### src/rtl/vx_perf_dump_ctrl_if.sv
// Dump word stream between the perf dump sequencer and its consumer.
// Signals: dump_valid/ready handshake, dump_data word, dump_id index, dump_last.
interface vx_perf_dump_ctrl_if #(
  parameter int ID_W = 5
);
  logic            dump_valid;
  logic            dump_ready;
  logic [31:0]     dump_data;
  logic [ID_W-1:0] dump_id;
  logic            dump_last;

  modport master (
    output dump_valid,
    input  dump_ready,
    output dump_data,
    output dump_id,
    output dump_last
  );

  modport slave (
    input  dump_valid,
    output dump_ready,
    input  dump_data,
    input  dump_id,
    input  dump_last
  );
endinterface

### src/rtl/vx_perf_dump_ctrl.sv
// Snapshots pipeline perf counters and streams them out as 32-bit words.
// Ports: clk, reset, ctr_in (flattened), start, delta, dump (master), busy, done.
module vx_perf_dump_ctrl #(
  parameter int CTR_BITS = 44,
  parameter int NUM_CTRS = 10
) (
  input  logic                         clk,
  input  logic                         reset,
  input  logic [NUM_CTRS*CTR_BITS-1:0] ctr_in,
  input  logic                         start,
  input  logic                         delta,
  vx_perf_dump_ctrl_if.master          dump,
  output logic                         busy,
  output logic                         done
);

  localparam int WORDS = (CTR_BITS + 31) / 32;
  localparam int TOTAL = NUM_CTRS * WORDS;
  localparam int ID_W  = (TOTAL > 1) ? $clog2(TOTAL) : 1;

  typedef enum logic [1:0] {
    S_IDLE,
    S_SEND,
    S_DONE
  } state_t;

  state_t r_state;
  state_t w_next;

  logic [ID_W-1:0]     r_idx;
  logic [CTR_BITS-1:0] r_snap [NUM_CTRS];
  logic [CTR_BITS-1:0] r_prev [NUM_CTRS];
  logic [CTR_BITS-1:0] w_ctr  [NUM_CTRS];
  logic [31:0]         w_words [TOTAL];
  logic                w_send;
  logic                w_fire;
  logic                w_is_last;
  logic                w_capture;

  // Zero-extend each snapshot to whole words, then slice in dump order.
  for (genvar c = 0; c < NUM_CTRS; c++) begin : g_ctr
    logic [WORDS*32-1:0] w_ext;
    assign w_ctr[c] = ctr_in[c*CTR_BITS +: CTR_BITS];
    assign w_ext    = (WORDS*32)'(r_snap[c]);
    for (genvar h = 0; h < WORDS; h++) begin : g_half
      assign w_words[c*WORDS+h] = w_ext[32*h +: 32];
    end
  end

  assign w_send    = (r_state == S_SEND);
  assign w_fire    = w_send && dump.dump_ready;
  assign w_is_last = (r_idx == ID_W'(TOTAL - 1));
  assign w_capture = (r_state == S_IDLE) && start;

  always_ff @(posedge clk) begin
    if (reset) begin
      r_state <= S_IDLE;
    end else begin
      r_state <= w_next;
    end
  end

  always_comb begin
    w_next = r_state;
    unique case (r_state)
      S_IDLE: if (start) w_next = S_SEND;
      S_SEND: if (w_fire && w_is_last) w_next = S_DONE;
      S_DONE: w_next = S_IDLE;
      default: w_next = S_IDLE;
    endcase
  end

  // prev tracks the last captured raw value in both modes, so a delta
  // dump always reports the change since the previous dump of any kind.
  always_ff @(posedge clk) begin
    if (reset) begin
      r_idx <= '0;
      for (int i = 0; i < NUM_CTRS; i++) begin
        r_snap[i] <= '0;
        r_prev[i] <= '0;
      end
    end else if (w_capture) begin
      r_idx <= '0;
      for (int i = 0; i < NUM_CTRS; i++) begin
        r_snap[i] <= delta ? (w_ctr[i] - r_prev[i]) : w_ctr[i];
        r_prev[i] <= w_ctr[i];
      end
    end else if (w_fire) begin
      r_idx <= w_is_last ? '0 : r_idx + 1'b1;
    end
  end

  assign dump.dump_valid = w_send;
  assign dump.dump_id    = r_idx;
  assign dump.dump_last  = w_send && w_is_last;
  assign dump.dump_data  = w_send ? w_words[r_idx] : '0;
  assign busy            = (r_state != S_IDLE);
  assign done            = (r_state == S_DONE);

endmodule

### src/flat_wrapper.sv
// flat-port wrapper written by rule: the top's interface ports become plain ports
module vx_perf_dump_ctrl_flat 
#(
  parameter int CTR_BITS = 44,
  parameter int NUM_CTRS = 10
)
  (clk, reset, ctr_in, start, delta, busy, done, dump_dump_valid, dump_dump_ready, dump_dump_data, dump_dump_id, dump_dump_last);
  vx_perf_dump_ctrl_if #(.ID_W(5)) dump_i ();
  input  logic clk;
  input  logic reset;
  input  logic [NUM_CTRS*CTR_BITS-1:0] ctr_in;
  input  logic start;
  input  logic delta;
  output logic busy;
  output logic done;
  output wire logic [$bits(dump_i.dump_valid)-1:0] dump_dump_valid;
  input wire logic [$bits(dump_i.dump_ready)-1:0] dump_dump_ready;
  output wire logic [$bits(dump_i.dump_data)-1:0] dump_dump_data;
  output wire logic [$bits(dump_i.dump_id)-1:0] dump_dump_id;
  output wire logic [$bits(dump_i.dump_last)-1:0] dump_dump_last;
  assign dump_dump_valid = dump_i.dump_valid;
  assign dump_i.dump_ready = dump_dump_ready;
  assign dump_dump_data = dump_i.dump_data;
  assign dump_dump_id = dump_i.dump_id;
  assign dump_dump_last = dump_i.dump_last;
  vx_perf_dump_ctrl #(.CTR_BITS(CTR_BITS), .NUM_CTRS(NUM_CTRS)) u_core (.clk(clk), .reset(reset), .ctr_in(ctr_in), .start(start), .delta(delta), .dump(dump_i), .busy(busy), .done(done));
endmodule
### config.mk
export PLATFORM = asap7
export DESIGN_NAME = vx_perf_dump_ctrl_flat
export DESIGN_NICKNAME = d
export VERILOG_FILES = /design/src/rtl/vx_perf_dump_ctrl_if.sv /design/src/rtl/vx_perf_dump_ctrl.sv /design/src/flat_wrapper.sv
export SDC_FILE = /design/constraint.sdc
export NUM_CORES = 2
export LEC_CHECK = 0
export ABC_AREA = 1
export BUFFER_PORTS_ARGS = -buffer_cell BUFx4_ASAP7_75t_R
export CAP_MARGIN = 20
export CORE_ASPECT_RATIO = 0.8
export CORE_MARGIN = 2.5
export CORE_UTILIZATION = 60
export CORNER = WC
export DETAILED_ROUTE_END_ITERATION = 8
export GPL_ROUTABILITY_DRIVEN = 0
export PLACE_DENSITY = 0.85
export SYNTH_ARGS = -nofsm -noshare
export SYNTH_HDL_FRONTEND = slang
export SYNTH_SLANG_ARGS = --single-unit
### constraint.sdc
# times in ps, capacitances in fF
create_clock -name clk -period 784 [get_ports clk]
set_clock_uncertainty 5 [all_clocks]
set_input_delay 78.4 -clock clk [delete_from_list [all_inputs] [get_ports clk]]
set_output_delay 78.4 -clock clk [all_outputs]
set_load 1 [all_outputs]
### asap7_excerpts/config.mk
# Some lines of asap7/config.mk
# A value set with ?= is a default, which the design's own settings replace.
export DONT_USE_CELLS          = *x1p*_ASAP7* *xp*_ASAP7*
export DONT_USE_CELLS          += SDF* ICG*
export MIN_ROUTING_LAYER       ?= M2
export MIN_CLK_ROUTING_LAYER   ?= M4
export MAX_ROUTING_LAYER       ?= M7
### asap7_excerpts/tech.lef
# Some lines of asap7/lef/asap7_tech_1x_201209.lef
LAYER M1
  TYPE ROUTING ;
  DIRECTION VERTICAL ;
  PITCH 0.036 ;
  WIDTH 0.018 ;
END M1
LAYER M2
  TYPE ROUTING ;
  DIRECTION HORIZONTAL ;
  WIDTH 0.018 ;
  PITCH 0.045 0.036 ;
END M2
LAYER M3
  TYPE ROUTING ;
  DIRECTION VERTICAL ;
  PITCH 0.036 ;
  WIDTH 0.018 ;
END M3
LAYER M4
  TYPE ROUTING ;
  DIRECTION HORIZONTAL ;
  PITCH 0.048 ;
  WIDTH 0.024 ;
END M4
LAYER M5
  TYPE ROUTING ;
  DIRECTION VERTICAL ;
  PITCH 0.048 ;
  WIDTH 0.024 ;
END M5
LAYER M6
  TYPE ROUTING ;
  DIRECTION HORIZONTAL ;
  PITCH 0.064 ;
  WIDTH 0.032 ;
END M6
LAYER M7
  TYPE ROUTING ;
  DIRECTION VERTICAL ;
  PITCH 0.064 ;
  WIDTH 0.032 ;
  TYPE ROUTING ;
  DIRECTION VERTICAL ;
END M7
# Some lines of asap7/lef/asap7sc7p5t_28_R_1x_220121a.lef
SITE asap7sc7p5t
  CLASS CORE ;
  SIZE 0.054 BY 0.270 ;
END asap7sc7p5t
### asap7_excerpts/setRC.tcl
# Some lines of asap7/setRC.tcl
# kohm/um and fF/um, for estimates until the routed wires are extracted.
set_layer_rc -layer M2 -resistance 4.62311E-02 -capacitance 1.84542E-01
set_layer_rc -layer M3 -resistance 3.63251E-02 -capacitance 1.53955E-01
set_layer_rc -layer M4 -resistance 2.03083E-02 -capacitance 1.89434E-01
set_layer_rc -layer M5 -resistance 1.93005E-02 -capacitance 1.71593E-01
set_layer_rc -layer M6 -resistance 1.18619E-02 -capacitance 1.76146E-01
set_layer_rc -layer M7 -resistance 1.25311E-02 -capacitance 1.47030E-01
set_wire_rc -signal -resistance 3.23151E-02 -capacitance 1.73323E-01
set_wire_rc -clock -resistance 5.13971E-02 -capacitance 1.44549E-01
### asap7_excerpts/cells.lib
/* Excerpt of the cell library that the flow read, with its values unchanged. It holds, for a
   selection of cell families, the type with the most total area after synthesis. Some cells of the
   worst setup path after synthesis are included. Delay tables are given for some arcs of that path,
   cut to the rows and columns near its slews and loads. All files have the units and conditions of
   the first. Everything else is left out. */
/* asap7/lib/NLDM/asap7sc7p5t_AO_RVT_SS_nldm_211120.lib.gz */
library (asap7sc7p5t_AO_RVT_SS_nldm_211120) {
  delay_model : table_lookup;
  capacitive_load_unit (1,ff);
  leakage_power_unit : "1pW";
  time_unit : "1ps";
  voltage_unit : "1V";
  input_threshold_pct_fall : 50;
  input_threshold_pct_rise : 50;
  nom_temperature : 100;
  nom_voltage : 0.63;
  output_threshold_pct_fall : 50;
  output_threshold_pct_rise : 50;
  slew_lower_threshold_pct_fall : 10;
  slew_lower_threshold_pct_rise : 10;
  slew_upper_threshold_pct_fall : 90;
  slew_upper_threshold_pct_rise : 90;
  operating_conditions (PVT_0P63V_100C) {
    process : 1;
    temperature : 100;
    voltage : 0.63;
  }
  lu_table_template (delay_template_7x7_x1) {
    variable_1 : input_net_transition;
    variable_2 : total_output_net_capacitance;
  }
  cell (AOI21x1_ASAP7_75t_R) {
    area : 0.11664;
    leakage_power () {
      value : 1808.77;
    }
    pin (Y) {
      direction : output;
      function : "(!A1 * !B) + (!A2 * !B)";
      max_capacitance : 23.04;
      timing () {
        related_pin : "A1";
        timing_sense : negative_unate;
        timing_type : combinational;
        cell_rise (delay_template_7x7_x1) {
          index_1 ("20, 40");
          index_2 ("0.72, 1.44");
          values ( \
            "18.0804, 22.9073", \
            "21.5428, 27.2015" \
          );
        }
      }
    }
    pin (A1) {
      direction : input;
      capacitance : 1.02945;
      rise_capacitance : 1.02081;
      fall_capacitance : 1.02945;
    }
    pin (A2) {
      direction : input;
      capacitance : 0.885352;
      rise_capacitance : 0.885352;
      fall_capacitance : 0.883103;
    }
    pin (B) {
      direction : input;
      capacitance : 1.06635;
      rise_capacitance : 1.06635;
      fall_capacitance : 1.06424;
    }
  }
}
/* asap7/lib/NLDM/asap7sc7p5t_OA_RVT_SS_nldm_211120.lib.gz */
library (asap7sc7p5t_OA_RVT_SS_nldm_211120) {
  cell (OAI21x1_ASAP7_75t_R) {
    area : 0.11664;
    leakage_power () {
      value : 1909.21;
    }
    pin (Y) {
      direction : output;
      function : "(!A1 * !A2) + (!B)";
      max_capacitance : 46.08;
    }
    pin (A1) {
      direction : input;
      capacitance : 1.02824;
      rise_capacitance : 1.02824;
      fall_capacitance : 1.01848;
    }
    pin (A2) {
      direction : input;
      capacitance : 0.874367;
      rise_capacitance : 0.874367;
      fall_capacitance : 0.872499;
    }
    pin (B) {
      direction : input;
      capacitance : 1.16756;
      rise_capacitance : 1.16664;
      fall_capacitance : 1.16756;
    }
  }
}
/* asap7/lib/NLDM/asap7sc7p5t_SEQ_RVT_SS_nldm_220123.lib */
library (asap7sc7p5t_SEQ_RVT_SS_nldm_220123) {
  cell (DFFHQNx1_ASAP7_75t_R) {
    area : 0.2916;
    leakage_power () {
      value : 3148.24;
    }
    pin (QN) {
      direction : output;
      function : "IQN";
      max_capacitance : 46.08;
    }
    pin (CLK) {
      direction : input;
      capacitance : 0.446638;
      rise_capacitance : 0.446567;
      fall_capacitance : 0.446638;
    }
    pin (D) {
      direction : input;
      capacitance : 0.524726;
      rise_capacitance : 0.524726;
      fall_capacitance : 0.518657;
    }
    ff (IQN,IQNN) {
      clocked_on : "CLK";
      next_state : "!D";
    }
  }
}
/* asap7/lib/NLDM/asap7sc7p5t_SIMPLE_RVT_SS_nldm_211120.lib.gz */
library (asap7sc7p5t_SIMPLE_RVT_SS_nldm_211120) {
  lu_table_template (delay_template_7x7_x1) {
    variable_1 : input_net_transition;
    variable_2 : total_output_net_capacitance;
  }
  cell (AND2x2_ASAP7_75t_R) {
    area : 0.08748;
    pin (Y) {
      direction : output;
      function : "(A * B)";
      max_capacitance : 92.16;
      timing () {
        related_pin : "B";
        timing_sense : positive_unate;
        timing_type : combinational;
        cell_rise (delay_template_7x7_x1) {
          index_1 ("10, 20, 40");
          index_2 ("1.44, 2.88");
          values ( \
            "29.6422, 35.3243", \
            "32.8624, 38.5289", \
            "39.1545, 44.7979" \
          );
        }
      }
    }
    pin (A) {
      direction : input;
      capacitance : 0.447496;
      rise_capacitance : 0.447496;
      fall_capacitance : 0.437154;
    }
    pin (B) {
      direction : input;
      capacitance : 0.490388;
      rise_capacitance : 0.489888;
      fall_capacitance : 0.490388;
    }
  }
  cell (NAND2x1_ASAP7_75t_R) {
    area : 0.08748;
    leakage_power () {
      value : 1019.9;
    }
    pin (Y) {
      direction : output;
      function : "(!A) + (!B)";
      max_capacitance : 46.08;
      timing () {
        related_pin : "B";
        timing_sense : negative_unate;
        timing_type : combinational;
        cell_fall (delay_template_7x7_x1) {
          index_1 ("20, 40, 80");
          index_2 ("1.44, 2.88, 5.76");
          values ( \
            "17.3212, 23.6727, 36.3268", \
            "22.6604, 30.5918, 43.5317", \
            "29.4689, 40.4363, 56.6554" \
          );
        }
      }
    }
    pin (A) {
      direction : input;
      capacitance : 0.924899;
      rise_capacitance : 0.924899;
      fall_capacitance : 0.89242;
    }
    pin (B) {
      direction : input;
      capacitance : 0.924444;
      rise_capacitance : 0.924352;
      fall_capacitance : 0.924444;
    }
  }
  cell (NOR2x1_ASAP7_75t_R) {
    area : 0.08748;
    pin (Y) {
      direction : output;
      function : "(!A * !B)";
      max_capacitance : 46.08;
      timing () {
        related_pin : "A";
        timing_sense : negative_unate;
        timing_type : combinational;
        cell_fall (delay_template_7x7_x1) {
          index_1 ("10, 20");
          index_2 ("0.72, 1.44");
          values ( \
            "13.7228, 17.4208", \
            "17.4058, 21.118" \
          );
        }
      }
    }
    pin (A) {
      direction : input;
      capacitance : 0.940205;
      rise_capacitance : 0.913092;
      fall_capacitance : 0.940205;
    }
    pin (B) {
      direction : input;
      capacitance : 0.955654;
      rise_capacitance : 0.955654;
      fall_capacitance : 0.953931;
    }
  }
}
---- Use of the excerpt's cells after synthesis ----
instances and area
  cell                           number  area (um^2)
  DFFHQNx1                       887     258.649
  OAI21x1                        1,394   162.596
  AOI21x1                        1,042   121.539
  NAND2x1                        1,103   96.490
  NOR2x1                         770     67.360
  AND2x2                         538     47.064
  types not in the excerpt (36)  5,627   534.415
  total                          11,361  1,288.114

---- Slew, load and delay along the worst setup path after synthesis ----
Ideal clock, no wire load.
start of the path
  path type ............................... reg2reg
  launch clock arrival .................... 0.0 ps
arcs
  cell      arc      edges       slew at the input (ps)  load capacitance (fF)  cell delay (ps)
  DFFHQNx1  CLK->QN  rise->fall  0.0                     2.73                   87.1
  INVx1     A->Y     fall->rise  53.4                    3.95                   48.4
  FAx1      B->CON   rise->fall  66.5                    2.49                   59.0
  NAND2x1   A->Y     fall->rise  71.9                    1.41                   41.4
  AOI21x1   A2->Y    rise->fall  45.6                    3.22                   32.4
  NAND2x1   B->Y     fall->rise  41.5                    1.81                   32.3
  AOI21x1   A2->Y    rise->fall  39.1                    1.60                   23.1
  INVx1     A->Y     fall->rise  27.6                    0.92                   18.7
  NAND2x1   B->Y     rise->fall  21.8                    2.43                   22.3
  AOI21x1   A1->Y    fall->rise  30.0                    1.36                   24.5
  AND2x2    B->Y     rise->rise  32.6                    0.91                   34.8
  NOR2x1    A->Y     rise->fall  15.4                    0.87                   16.5
  OAI21x1   A2->Y    fall->rise  17.4                    0.52                   17.0
at the end point
  data arrival time ....................... 457.4 ps
  data required time ...................... 749.0 ps
  slack ................................... 291.6 ps

==> results.cfg <==
[synth]
ys_seq_area_frac = 0.201
ys_async_sr_fraction = 0
yosysUniqueCellTypes = 42
yosysWarnings = 3
synthTopCellsByArea = DFFHQNx1 20%, OAI21x1 13%, AOI21x1 9.4%
syn_area_sq_um = 1290
ys_seq_elements = 887
synth_top_area_share = 0.201
synth_top_flop_cell = DFFHQNx1
syn_nets = 11800
synth_area_per_cell_sq_um = 0.113
synthCells = 11400
yosys.area.top_type = DFFHQNx1

[routing]
routed-wl-m3_mm = 17.1
viasPerCell = 8.55
vias = 107000
drt_wl_total_mm = 39.9
wl_m2_mm = 12.7
final_antenna_net_count = 0
drt_first_pass_iters = 5
drt_iter0_drc = 1999
wl_per_cell_um = 3.18
drc_errors = 0
dr_wl_m4_mm = 7.81

[sta]
finalSetupTns_ps = 0
hold_violations = 0
timing.fmax_mhz = 1290
fin_hold_ws_ps = 14.2
timing.final.ws_setup_ps = 9.57
worst_slew_pin_slew_ps = 314
slew_headroom = 0.0180
slew_violations = 0
min_period_over_period = 0.988
setup_viol = 0
period_minus_slack_ps = 774
grt_setup_unrepaired = true

[place]
pre_cts_ws_ps = 113
io_buffers = 485
hpwlAfterDp_mm = 32.3

[pwr]
cellPowerDensity_nw_per_um2 = 2820
ir_drop_mv = 2.30
p_leak_nw = 15200
finalPower_mw = 3.92

[floorplan]
num_rows = 152
initial_core_util = 0.607
io_pins = 486
die_w_um = 56.8
coreArea_sq_um = 2120
dieHeight_um = 46.4
design.die.area_sq_um = 2640

[worst_setup_path]
critPathCaptureType = output pin
crit_arrival_ps = 691
timing.rr.start = u_core.r_state[1]
crit_fanout = 67
r2r_end = u_core.r_snap[1][84]
rr_worst_depth = 8
rrSetupSlack_ps = 131
start_kind = register
cp-endpoint = dump_dump_data[10]
required_ps = 701
criticalPathCategory = reg -> out
cp-startpoint = u_core.dump.dump_id[0]

[clock_network]
root_buffer = BUFx16f
cts_num_sinks = 887
clockBufferDepth = 3
cts_setup_buffers = 0
cts-buffers-inserted = 54
path_clk_slew_ps = 25
tritoncts = done
clk_latency_ps = 139
h-tree-depth = 2

[finish]
drive_gt1_frac = 0.260
fin_util = 0.655
area_delta_synth_final_pct = 7.92
layout_common_cells = 1703 x INVx1, 1394 x OAI21x1, 1103 x NAND2x1
n_antenna_cell = 0
fin_nets = 12500
final_common_cell = INVx1
fill_cells = 10300

[hold_path]
hold_path.class = in -> reg

[global_route]
grt_max_degree = 101
track_usage = 0.174
grt.overflow.total = 0
grt_pass1_vias = 93400
grt_pass1_wl_mm = 56.9

[flow_run]
cap_violations = 0

[outcome]
status = complete, no violations
metrics by stage:
step / cell area [sq um] / instances
2_1_floorplan: 1290 / 11400
3_3_place_gp: 1310 / 11800
3_5_place_dp: 1310 / 11800
4_1_cts: 1390 / 12500
5_1_grt: 1390 / 12500
6_report: 1390 / 12500
what timing repair did:
item,in CTS,in global routing
gates resized for setup,13,5
hold endpoints to repair,657,0
hold buffers,637,0
pin swaps,0,0
endpoints found under the setup margin,29,14
sequential cells by signal, indices dropped and copies added (netlist names):
name                 flops
u_core.r_snap          440
u_core.dump.dump_id      5
u_core.r_prev          440
u_core.r_state           2
area by class of cell:
cell class	count	area [sq um]	share of cell area
multi-input combinational	8119	902	0.649
sequential	887	259	0.186
timing repair buffer	1203	104	0.0751
inverter	1768	78.6	0.0565
clock buffer	78	28.9	0.0208
tap	458	13.4	0.00961
clock inverter	24	3.67	0.00264
where the power goes:
group          switching, mW  internal (mW)  total, mW
logic                  0.902          0.618       1.53
clock network          0.435          0.668       1.10
registers              0.109           1.18       1.29
total                   1.45           2.46       3.92
worst max-delay path, stage by stage (launching register included):
cell and delay (ps):
DFFHQNx3 110, BUFx4f 107, NOR2x1 50, AO21x1 41, AO221x1 44, OA211x2 56
OAI21x1 26, AOI21x1 31, BUFx4 65
cells by family after synthesis:
family | count (synthesis) | share of synthesized area
buffers and inverters | 2355 | 0.0988
AOI/OAI and AO/OA | 4314 | 0.381
xor gates and xnor gates | 718 | 0.0894
and+or+nand+nor | 2913 | 0.211
DFF | 887 | 0.201
adders and majority gates | 174 | 0.0183
cell usage after synthesis, types with 26 or more instances:
cell         n
INVx1     1714
OAI21x1   1394
NAND2x1   1103
AOI21x1   1042
AO21x1     903
DFFHQNx1   887
NOR2x1     770
AND2x2     538
AO22x1     453
XOR2x2     436
BUFx2      393
XNOR2x2    279
OR3x1      197
OAI22x1    194
MAJx2      164
OA21x2     147
NAND3x1    130
BUFx3      117
NAND2x2     96
AO32x1      63
INVx2       51
BUFx6f      47
NOR2x2      36
AND3x1      32
AO22x2      32
AO221x1     26
layer usage:
metal / vias to the layer above / track usage / part of all wire
M4: 1130 / 0.0951 / 0.20
M5: 54 / 0.0590 / 0.057
M2: 57200 / 0.388 / 0.32
M6: 12 / 0.00194 / 0.0020
M3: 9969 / 0.313 / 0.43
M1: 38900 / - / -
M7: - / 0.000250 / 0.00025
how the worst min path moves through the flow:
stage / startpoint / end / cells after the start
after floorplan: u_core.r_snap[0][298] / u_core.r_snap[0][298] / 1
after global placement: u_core.r_snap[0][234] / u_core.r_snap[0][234] / 1
after detailed placement: u_core.r_snap[0][234] / u_core.r_snap[0][234] / 1
after CTS: ctr_in[122] / u_core.r_prev[0][122] / 3
after global routing: ctr_in[78] / u_core.r_prev[0][78] / 3
final: ctr_in[193] / u_core.r_prev[0][193] / 3
Power figures use the tool's default switching activity.
